`config.mk`:
```
export PLATFORM = ihp-sg13g2
export DESIGN_NAME = instr_encode_loader
export DESIGN_NICKNAME = d
export VERILOG_FILES = /design/src/rtl/instr_encode_loader.sv
export SDC_FILE = /design/constraint.sdc
export NUM_CORES = 1
export LEC_CHECK = 0
export ABC_AREA = 1
export BUFFER_PORTS_ARGS = -buffer_cell sg13g2_buf_2
export CAP_MARGIN = 40
export CORE_UTILIZATION = 25
export DETAILED_ROUTE_END_ITERATION = 7
export PLACE_DENSITY = 0.51
export SLEW_MARGIN = 20
export SYNTH_ARGS = -nofsm -noshare
export SYNTH_HDL_FRONTEND = slang
export SYNTH_SLANG_ARGS = --single-unit
export TNS_END_PERCENT = 100
```
`constraint.sdc`:
```
create_clock -name clk -period 1.8 [get_ports clk]
set_input_delay 0.18 -clock clk [delete_from_list [all_inputs] [get_ports clk]]
set_output_delay 0.18 -clock clk [all_outputs]
set_load 0.01 [all_outputs]
```
`src/rtl/instr_encode_loader.sv`:
```
// Packs MIPS R/I-type fields into 32-bit words and writes them to sequential instruction-memory addresses.
// One cycle from accepted bundle to imWe; inReady is high only in LOAD and drops during a start pulse.
module instr_encode_loader #(
  parameter int DEPTH  = 256,
  parameter int ADDR_W = 8
) (
  input  logic              clk,
  input  logic              rstn,
  input  logic              start,
  input  logic              inValid,
  output logic              inReady,
  input  logic              inLast,
  input  logic [5:0]        inOpcode,
  input  logic [4:0]        inRs,
  input  logic [4:0]        inRt,
  input  logic [4:0]        inRd,
  input  logic [4:0]        inShamt,
  input  logic [5:0]        inFunct,
  input  logic [15:0]       inImm,
  output logic              imWe,
  output logic [ADDR_W-1:0] imAddr,
  output logic [31:0]       imWData,
  output logic [ADDR_W:0]   wordCount,
  output logic              busy,
  output logic              done,
  output logic              errIllegal,
  output logic              errOverflow
);

  typedef enum logic [1:0] {
    S_IDLE  = 2'd0,
    S_LOAD  = 2'd1,
    S_FLUSH = 2'd2,
    S_DONE  = 2'd3
  } state_t;

  localparam logic [ADDR_W:0] DEPTH_C = DEPTH[ADDR_W:0];

  state_t              state_q, state_d;
  logic                we_q, we_d;
  logic [ADDR_W-1:0]   addr_q, addr_d;
  logic [31:0]         wdata_q, wdata_d;
  logic [ADDR_W:0]     count_q, count_d;
  logic                busy_q, busy_d;
  logic                done_q, done_d;
  logic                err_ill_q, err_ill_d;
  logic                err_ovf_q, err_ovf_d;

  logic                in_ready;
  logic                accept;
  logic                legal;
  logic                full;
  logic [31:0]         enc_word;

  // A start in the same cycle as a valid bundle takes priority, so ready is masked by it.
  assign in_ready = (state_q == S_LOAD) && !start;
  assign accept   = inValid && in_ready;
  assign full     = (count_q >= DEPTH_C);

  always_comb begin
    legal = 1'b0;
    case (inOpcode)
      6'h00, 6'h08, 6'h09, 6'h0A, 6'h0B,
      6'h0C, 6'h0D, 6'h0E, 6'h0F, 6'h23, 6'h2B: legal = 1'b1;
      default:                                  legal = 1'b0;
    endcase
  end

  always_comb begin
    enc_word = {inOpcode, inRs, inRt, inImm};
    if (inOpcode == 6'h00) begin
      enc_word = {inOpcode, inRs, inRt, inRd, inShamt, inFunct};
    end
  end

  always_comb begin
    state_d   = state_q;
    we_d      = 1'b0;
    addr_d    = addr_q;
    wdata_d   = wdata_q;
    count_d   = count_q;
    err_ill_d = err_ill_q;
    err_ovf_d = err_ovf_q;

    if (start) begin
      state_d   = S_LOAD;
      addr_d    = '0;
      count_d   = '0;
      err_ill_d = 1'b0;
      err_ovf_d = 1'b0;
    end else begin
      case (state_q)
        S_LOAD: begin
          if (accept) begin
            if (full) begin
              err_ovf_d = 1'b1;
            end else if (!legal) begin
              err_ill_d = 1'b1;
            end else begin
              // count_q < DEPTH here, so the address slice never wraps.
              we_d    = 1'b1;
              addr_d  = count_q[ADDR_W-1:0];
              wdata_d = enc_word;
              count_d = count_q + {{ADDR_W{1'b0}}, 1'b1};
            end
            if (inLast) begin
              state_d = S_FLUSH;
            end
          end
        end
        S_FLUSH: state_d = S_DONE;
        default: state_d = state_q;
      endcase
    end

    busy_d = (state_d == S_LOAD) || (state_d == S_FLUSH);
    done_d = (state_d == S_DONE);
  end

  always_ff @(posedge clk or negedge rstn) begin
    if (!rstn) begin
      state_q   <= S_IDLE;
      we_q      <= 1'b0;
      addr_q    <= '0;
      wdata_q   <= '0;
      count_q   <= '0;
      busy_q    <= 1'b0;
      done_q    <= 1'b0;
      err_ill_q <= 1'b0;
      err_ovf_q <= 1'b0;
    end else begin
      state_q   <= state_d;
      we_q      <= we_d;
      addr_q    <= addr_d;
      wdata_q   <= wdata_d;
      count_q   <= count_d;
      busy_q    <= busy_d;
      done_q    <= done_d;
      err_ill_q <= err_ill_d;
      err_ovf_q <= err_ovf_d;
    end
  end

  assign inReady     = in_ready;
  assign imWe        = we_q;
  assign imAddr      = addr_q;
  assign imWData     = wdata_q;
  assign wordCount   = count_q;
  assign busy        = busy_q;
  assign done        = done_q;
  assign errIllegal  = err_ill_q;
  assign errOverflow = err_ovf_q;

endmodule

```
==> impl_metrics.env, run 1 <==
export IMPL_status="completed"
export IMPL_dr_pass1_iters=4
export IMPL_syn_inst=289
export IMPL_crit_path_max_incr_delay_ns=0.19
export IMPL_crit_buf_inv=4
export IMPL_die_w_um=172
export IMPL_wl_metal2_mm=5.27
export IMPL_worst_setup_path_type="register to register"
export IMPL_multiInputGateArea_um2=1560
export IMPL_grt_usage=0.0486
export IMPL_wl_metal4_um=29
export IMPL_finalPower_mw=2.91
export IMPL_power_density_nw_per_um2=499
export IMPL_place_inst=414
export IMPL_ctsHoldBuffers=0
export IMPL_finalNonFillerCells=423
export IMPL_fin_crit_ns=1.27
export IMPL_clock_path_buffers=2
export IMPL_arrival_ns=1.38
export IMPL_yosysWarnings=1
export IMPL_metal3_length_mm=5.05
export IMPL_start_util=0.259
export IMPL_antenna_found_initial=0
export IMPL_max_freq_ghz=0.787
export IMPL_path_max_fanout=8
export IMPL_pin_count=108
export IMPL_gp_congestion=0.564
export IMPL_final_period_utilization=0.706
export IMPL_dp_hpwl_mm=8.56
export IMPL_yosysTopAreaCell="dfrbpq_1"
export IMPL_die_h_um=172
export IMPL_rows=35
export IMPL_area_growth_pct=24.7
export IMPL_grt_ovfl_total=0
export IMPL_grt_pass1_vias=2489
export IMPL_syn_area_per_cell_um2=16.2
export IMPL_synth_top_cell_area_share=0.587
export IMPL_utilization=0.323
export IMPL_root_buffer="buf_4"
export IMPL_diodes=0
export IMPL_ys_top_cells_by_area="dfrbpq_1, o21ai_1, nand2_1, inv_1, nand2b_1"
export IMPL_ys_types=20
export IMPL_leakage_nw=784
export IMPL_htree_num_levels=3
export IMPL_die_area_um2=29500
export IMPL_critical_path_top_delay_family="buffers and inverters"
export IMPL_cp_slowest_cell="dfrbpq_1"
export IMPL_hold_viol_final=0
export IMPL_insertion_delay_ns=0.23
export IMPL_setup_viol=0
export IMPL_clock_sinks=56
export IMPL_nNetsFinal=478
export IMPL_grt_max_degree=9
export IMPL_taps=0
export IMPL_cts_buffers=9
export IMPL_tightestPinTransition_ns=0.232
export IMPL_slew_viol_final=0
export IMPL_grt_first_pass_wirelength_mm=15.9
export IMPL_cap_violations=0
export IMPL_ir_worst_vdd_uv=2850
export IMPL_cts_resized=0
export IMPL_first_iter_violations=92
export IMPL_required_ns=1.91
export IMPL_end_kind="register"
export IMPL_cts_setup_buffers=0
export IMPL_final_seq_area_um2=2740
export IMPL_synth_seq_area_share=0.587
export IMPL_coreArea_um2=18000
export IMPL_cts_tree="built"
export IMPL_syn_area_um2=4680
export IMPL_tns_ns=0
export IMPL_max_slew_margin_rel=0.908
export IMPL_viasPerCell=5.27
export IMPL_wl_per_cell_um=24.5
export IMPL_num_vias=2229
export IMPL_path_clk_slew_ns=0.05
export IMPL_syn_num_nets=342
export IMPL_hp_class="primary input to register"
export IMPL_critPathLaunchType="register"
export IMPL_worstPathCellList="inv_1 -> nor3_2 -> and3_1 -> nand2_2 -> buf_1 -> buf_1 -> buf_1 -> o21ai_1"
export IMPL_ys_ff_latch=56
export IMPL_wl_mm=10.3
export IMPL_io_buffers=107
export IMPL_skew_ns=0.00355
export IMPL_rsz0062_at_grt="false"
export IMPL_layout_drive_gt1_share=0.288
export IMPL_drv_fanout=0
export IMPL_fillers=1234
export IMPL_route_detailed_drc=0
export IMPL_ant_nets=0
export IMPL_crit_top_cell="buf_1"
registers in the layout, indices dropped and copies added, names as in the netlist:
register and count:
imWData 32, wordCount 9, imAddr 8, state_q 2
busy 1, done 1, errIllegal 1, errOverflow 1
imWe 1
final cells by class:
| cell class | count | area share |
|---|---|---|
| Sequential cell | 56 | 0.470 |
| Multi-Input combinational cell | 184 | 0.268 |
| Timing Repair Buffer | 139 | 0.207 |
| Inverter | 35 | 0.0327 |
| Clock buffer | 9 | 0.0224 |
layer usage:
layer,share of wire,vias to the layer above,track usage
Metal4,0.0028,0,0
Metal1,-,1236,-
Metal5,0,-,0
Metal3,0.49,10,0.0884
Metal2,0.51,983,0.107
worst paths after layout:
path	startpoint	end	slack, ns	cells after the start
max	state_q[0]	imWData[9]	0.53	8
min	inRs[3]	imWData[24]	0.11	3
max reg2reg	state_q[0]	imWData[9]	0.53	8
min reg2reg	imWData[30]	imWData[30]	0.28	1
max in group asynchronous	rstn	imWData[2]	1.14	3
min in group asynchronous	rstn	imAddr[6]	0.15	1
cell usage in the layout, fill, tap and decap left out, types with 2 or more instances in the layout:
master | Yosys | final
dfrbpq_1 | 56 | 56
nor3_1 | 6 | 6
a21oi_1 | 4 | 4
nor2b_1 | 4 | 4
nand2_1 | 63 | 63
inv_1 | 35 | 35
buf_2 | 7 | 108
nand3_1 | 3 | 3
nand2_2 | 2 | 2
nand2b_1 | 18 | 18
buf_1 | 3 | 31
nor2_1 | 12 | 12
o21ai_1 | 64 | 64
buf_4 | 0 | 9
nand4_1 | 3 | 3
cell families (layout without fill, tap and decap cells):
group           after synthesis  in the layout  synth area share
flops                        56             56             0.587
simple gates                115            115             0.199
compound gates               69             69             0.135
buf+inv                      49            183            0.0792
tightest hold or removal path, stage by stage:
cell and delay [ns]:
buf_2 0.06, inv_1 0.03, o21ai_1 0.05
metrics by stage:
step	worst slack (ns)	instance area [um2]	hold WS (ns)
global placement	0.497	5700	0.266
finish	0.529	5830	0.112
detailed placement	0.467	5700	0.273
CTS	0.506	5830	0.0927
global route	0.398	5830	0.0884
floorplan	0.759	4680	0.277
cells in the mapped netlist:
cell / count
o21ai_1: 64
nand2_1: 63
dfrbpq_1: 56
inv_1: 35
nand2b_1: 18
nor2_1: 12
buf_2: 7
nor3_1: 6
a21oi_1: 4
buf_8: 4
nor2b_1: 4
buf_1: 3
nand3_1: 3
nand4_1: 3
nand2_2: 2
a21oi_2: 1
and2_1: 1
and3_1: 1
nor2b_2: 1
nor3_2: 1
where the power goes:
group	switching, mW	internal [mW]
Sequential	0.0727	1.96
Clock	0.255	0.185
Combinational	0.226	0.209
Power figures use the tool's default switching activity.
==> inputs of run 2 (changes only) <==
ABC_AREA = 0   (was 1)
PLACE_DENSITY = 0.53   (was 0.51)
clock period = 1.1 ns   (was 1.8 ns; I/O delays follow)
==> impl_metrics.env, run 2 <==
export IMPL_area_growth_pct=36.7
export IMPL_first_iter_violations=77
export IMPL_start_util=0.260
export IMPL_ant_nets=0
export IMPL_cap_violations=0
export IMPL_place_inst=339
export IMPL_synth_commonest_cells="mux2_1, dfrbpq_1, nor2b_1, nor2_1, nor4_1"
export IMPL_grt_max_degree=9
export IMPL_insertion_delay_ns=0.24
export IMPL_clock_sinks=56
export IMPL_worst_setup_path_type="register to register"
export IMPL_syn_area_per_cell_um2=23.5
export IMPL_stdcell_area_um2=6410
export IMPL_taps=0
export IMPL_clock_path_buffers=2
export IMPL_final_seq_area_um2=2750
export IMPL_arrival_ns=1.27
export IMPL_nNetsFinal=409
export IMPL_status="finished, violations left"
export IMPL_route_detailed_drc=0
export IMPL_layout_common_cells="buf_2, mux2_1, dfrbpq_1"
export IMPL_ys_top_cells_by_area="dfrbpq_1, mux2_1, nor2b_1, nor4_1, buf_8"
export IMPL_rsz0062_at_grt="true"
export IMPL_ctsHoldBuffers=0
export IMPL_largest_reg_flops=32
export IMPL_syn_inst=200
export IMPL_power_switching_mw=0.880
export IMPL_finalPower_mw=4.93
export IMPL_ys_ff_latch=56
export IMPL_pwr_share_seq=0.675
export IMPL_gp_congestion=0.548
export IMPL_ys_types=23
export IMPL_pin_count=108
export IMPL_critPathLaunchType="register"
export IMPL_max_slew_margin_rel=0.890
export IMPL_dp_hpwl_mm=8.06
export IMPL_skew_ns=0.00351
export IMPL_cts_buffers=9
export IMPL_drv_fanout=0
export IMPL_p_clk_frac=0.167
export IMPL_htree_num_levels=3
export IMPL_slew_viol_final=0
export IMPL_path_clk_slew_ns=0.05
export IMPL_leakage_nw=768
export IMPL_die_w_um=172
export IMPL_grt_pass1_vias=2233
export IMPL_yosysTopAreaCell="dfrbpq_1"
export IMPL_synth_seq_area_share=0.585
export IMPL_wl_per_cell_um=28.1
export IMPL_grt_usage=0.0470
export IMPL_violations="negative setup slack"
export IMPL_post_dp_cell_area_um2=6000
export IMPL_place_ws_ns=-0.0828
export IMPL_dr_pass1_iters=4
export IMPL_yosysMostFrequentCell="mux2_1"
export IMPL_synth_top_cell_area_share=0.585
export IMPL_end_kind="register"
export IMPL_p_sw_frac=0.178
export IMPL_viasPerCell=5.35
export IMPL_layout_commonest_cell="buf_2"
export IMPL_die_area_um2=29600
export IMPL_root_buffer="buf_4"
export IMPL_max_freq_ghz=0.872
export IMPL_hp_class="primary input to register"
export IMPL_syn_area_um2=4690
export IMPL_tightestPinTransition_ns=0.275
export IMPL_grt_ovfl_total=0
export IMPL_fillers=1153
export IMPL_fin_crit_ns=1.15
export IMPL_fin_ws_ns=-0.0464
export IMPL_multiInputGateArea_um2=1830
export IMPL_layout_drive_gt1_share=0.410
export IMPL_grt_first_pass_wirelength_mm=15.3
export IMPL_wl_mm=10.2
export IMPL_io_buffers=107
export IMPL_diodes=0
export IMPL_die_h_um=172
export IMPL_coreArea_um2=18000
export IMPL_rows=35
export IMPL_num_vias=1933
export IMPL_synth_ff_type="dfrbpq_1"
export IMPL_final_period_utilization=1.04
export IMPL_path_max_fanout=8
export IMPL_power_density_nw_per_um2=770
export IMPL_yosysWarnings=1
export IMPL_setup_viol=40
export IMPL_required_ns=1.22
export IMPL_hold_viol_final=0
export IMPL_finalNonFillerCells=361
export IMPL_antenna_found_initial=0
export IMPL_ir_worst_vdd_uv=3290
export IMPL_intPower_mw=4.05
export IMPL_power_frac_comb=0.158
export IMPL_syn_num_nets=253
export IMPL_utilization=0.355
export IMPL_cts_tree="built"
## run 2: cell count changes after synthesis, sizes merged, moves of 4 or more
cell | previous run | this run
nand2b | 18 | 2
a21oi | 5 | 0
nor3 | 7 | 3
nor2b | 5 | 19
nand2 | 65 | 5
inv | 35 | 6
mux2 | 0 | 63
o21ai | 64 | 1
nor4 | 0 | 10
## run 2: what timing repair did
item,in CTS,in global routing
pin swaps,2,3
gates cloned,0,0
setup buffers,4,2
endpoints found under the setup margin,41,49
gates resized for setup,11,6
## run 2: critical path, stage by stage, from the launching register on
cell and delay, ns:
dfrbpq_2 0.19, nor2_2 0.06, nand4_1 0.11, buf_4 0.11, nor3_2 0.18, buf_8 0.15
buf_8 0.09, mux2_1 0.15
## run 2: final timing paths
path,start,end,slack (ns),cells past startpoint
setup / recovery,state_q[1],imAddr[0],-0.05,7
hold / removal,inRt[4],imWData[20],0.06,2
setup reg to reg,state_q[1],imAddr[0],-0.05,7
hold reg to reg,imWData[30],imWData[30],0.28,1
max in group asynchronous,rstn,wordCount[6],0.62,3
min in group asynchronous,rstn,wordCount[3],0.22,2
## run 2: metrics by stage
step / hold WS, ns / setup TNS (ns)
3_5_place_dp: 0.266 / -1.70
4_1_cts: 0.0404 / -1.18
5_1_grt: 0.0215 / -5.03
6_report: 0.0598 / -1.25
2_1_floorplan: 0.207 / -2.60
3_3_place_gp: 0.263 / -0.363
## run 2: power by group through the flow
stage                     Clock [mW]  Combinational [mW]  Sequential [mW]
after floorplan                    0               0.257             3.43
after global placement             0               0.781             3.38
after detailed placement           0               0.793             3.37
after CTS                      0.877               0.798             3.34
after global routing           0.952               0.855             3.36
final                          0.825               0.777             3.33
## run 2: cell families (layout without fill, tap and decap cells)
| family | after synthesis | in the layout | share of synthesized area |
|---|---|---|---|
| buf+inv | 17 | 178 | 0.0406 |
| compound gates | 4 | 4 | 0.0104 |
| mux | 63 | 63 | 0.244 |
| flops | 56 | 56 | 0.585 |
| simple gates | 60 | 60 | 0.120 |
## run 2: area by class of cell
cell class	instances	area share
sequential	56	0.429
multi-input combinational	127	0.286
timing repair buffer	156	0.252
clock buffer	16	0.0283
inverter	6	0.00538
## run 2: metal layers
metal | vias up | track usage | wire (um) | share of wire
Metal2 | 863 | 0.106 | 5200 | 0.51
Metal1 | 1064 | - | - | -
Metal5 | - | 0 | 0 | 0
Metal3 | 6 | 0.0839 | 4910 | 0.48
Metal4 | 0 | 0 | 48 | 0.0047
==> inputs of run 3 (changes only) <==
CORE_MARGIN = 20   (was default)
HOLD_SLACK_MARGIN = 0.08   (was default)
PLACE_DENSITY = 0.51   (was 0.53)
clock period = 1.35 ns   (was 1.1 ns; I/O delays follow)
==> impl_metrics.env, run 3 (same netlist as run 2, synthesis figures left out) <==
export IMPL_status="completed"
export IMPL_ant_nets=0
export IMPL_cp_slowest_cell="nand4_1"
export IMPL_hp_class="primary input to register"
export IMPL_hold_viol_final=0
export IMPL_pin_count=108
export IMPL_start_util=0.259
export IMPL_dr_pass1_iters=4
export IMPL_end_kind="register"
export IMPL_whs_ns=0.0996
export IMPL_tightestPinTransition_ns=0.264
export IMPL_layout_drive_gt1_share=0.385
export IMPL_dp_hpwl_mm=8.25
export IMPL_critical_path_top_delay_family="simple AND/OR/NAND/NOR gates"
export IMPL_cts_tree="built"
export IMPL_root_buffer="buf_4"
export IMPL_cap_violations=0
export IMPL_viasPerCell=5.51
export IMPL_drv_fanout=0
export IMPL_worstPathCellList="nor2_2 -> nand4_1 -> nor3_2 -> buf_4 -> buf_2 -> mux2_1"
export IMPL_grt_usage=0.0446
export IMPL_die_h_um=177
export IMPL_layout_common_cells="buf_2, mux2_1, dfrbpq_1"
export IMPL_leakage_nw=783
export IMPL_clock_path_buffers=2
export IMPL_ir_worst_vdd_uv=4610
export IMPL_area_growth_pct=30.0
export IMPL_crit_buf_inv=2
export IMPL_pwr_share_seq=0.692
export IMPL_required_ns=1.46
export IMPL_taps=0
export IMPL_finalPower_mw=3.93
export IMPL_first_iter_violations=64
export IMPL_nNetsFinal=398
export IMPL_wl_per_cell_um=29.5
export IMPL_rows=35
export IMPL_htree_num_levels=3
export IMPL_layout_commonest_cell="buf_2"
export IMPL_setup_viol=0
export IMPL_coreArea_um2=18100
export IMPL_arrival_ns=1.35
export IMPL_power_switching_mw=0.686
export IMPL_num_vias=1889
export IMPL_path_clk_slew_ns=0.05
export IMPL_power_frac_comb=0.160
export IMPL_worst_setup_path_type="register to register"
export IMPL_p_sw_frac=0.174
export IMPL_cts_resized=0
export IMPL_max_slew_margin_rel=0.895
export IMPL_crit_path_max_incr_delay_ns=0.20
export IMPL_intPower_mw=3.25
export IMPL_die_w_um=177
export IMPL_grt_pass1_vias=2159
export IMPL_antenna_found_initial=0
export IMPL_clock_sinks=56
export IMPL_power_density_nw_per_um2=645
export IMPL_grt_first_pass_wirelength_mm=15.3
export IMPL_final_period_utilization=0.916
export IMPL_io_buffers=107
export IMPL_wl_mm=10.1
export IMPL_max_freq_ghz=0.808
export IMPL_critPathLaunchType="register"
export IMPL_rsz0062_at_grt="false"
export IMPL_p_clk_frac=0.148
export IMPL_grt_max_degree=9
export IMPL_path_max_fanout=8
export IMPL_tns_ns=0
export IMPL_insertion_delay_ns=0.23
export IMPL_diodes=0
export IMPL_grt_ovfl_total=0
export IMPL_slew_viol_final=0
export IMPL_gp_congestion=0.535
export IMPL_largest_reg_flops=32
export IMPL_skew_ns=0.00611
export IMPL_die_area_um2=31300
export IMPL_route_detailed_drc=0
export IMPL_cts_buffers=9
export IMPL_fin_crit_ns=1.24
run 3: cell count changes in the layout (fill, tap and decap cells not counted), moves of 3 or more:
cell           delta
buf_2             +3
buf_16            -4
nor4_1            +7
buf_1            -24
buf_8             -3
nor4_2            -7
dlygate4sd3_1    +12
run 3: worst paths after layout:
kind	startpoint	to	slack (ns)	depth (start not counted)
max	state_q[1]	imAddr[2]	0.11	6
min	inValid	errOverflow	0.1	3
max reg2reg	state_q[1]	imAddr[2]	0.11	6
min reg2reg	imWData[30]	imWData[30]	0.28	1
max in group asynchronous	rstn	busy	0.83	3
min in group asynchronous	rstn	imWData[17]	0.16	1
run 3: worst register-to-register path, delay by kind of cell, from the launching register on:
| family | cells | stage delay (ns) |
|---|---|---|
| buf+inv | 2 | 0.30 |
| flops | 1 | 0.19 |
| mux | 1 | 0.16 |
| simple gates | 3 | 0.46 |
run 3: layout make-up:
class,instances,area [um2]
Inverter,6,32.7
Fill cell,1185,12000
Clock buffer,9,131
Timing Repair Buffer,145,1430
Sequential cell,56,2740
Multi-Input combinational cell,127,1760
run 3: timing repair:
item	CTS	global route
hold buffers	9	3
hold endpoints to repair	9	3
setup buffers	0	0
run 3: stage by stage:
step	area (um2)	instances	utilization	worst slack, ns
after global routing	6100	343	0.337	0.0259
after CTS	6050	340	0.334	0.109
after floorplan	4690	200	-	0.163
after global placement	5770	322	0.319	0.115
final	6100	343	0.337	0.113
after detailed placement	5770	322	0.319	0.104
run 3: power by group through the flow:
stage / Clock (mW) / Combinational [mW] / Sequential [mW]
6_report: 0.583 / 0.630 / 2.72
5_1_grt: 0.665 / 0.700 / 2.75
4_1_cts: 0.616 / 0.645 / 2.72
3_5_place_dp: 0 / 0.632 / 2.75
3_3_place_gp: 0 / 0.623 / 2.76
2_1_floorplan: 0 / 0.209 / 2.80
run 3: routing by layer:
layer	vias up	track usage	routed length [um]
Metal3	17	0.0786	4940
Metal5	-	0	0
Metal1	1032	-	-
Metal4	0	0	40
Metal2	840	0.102	5130
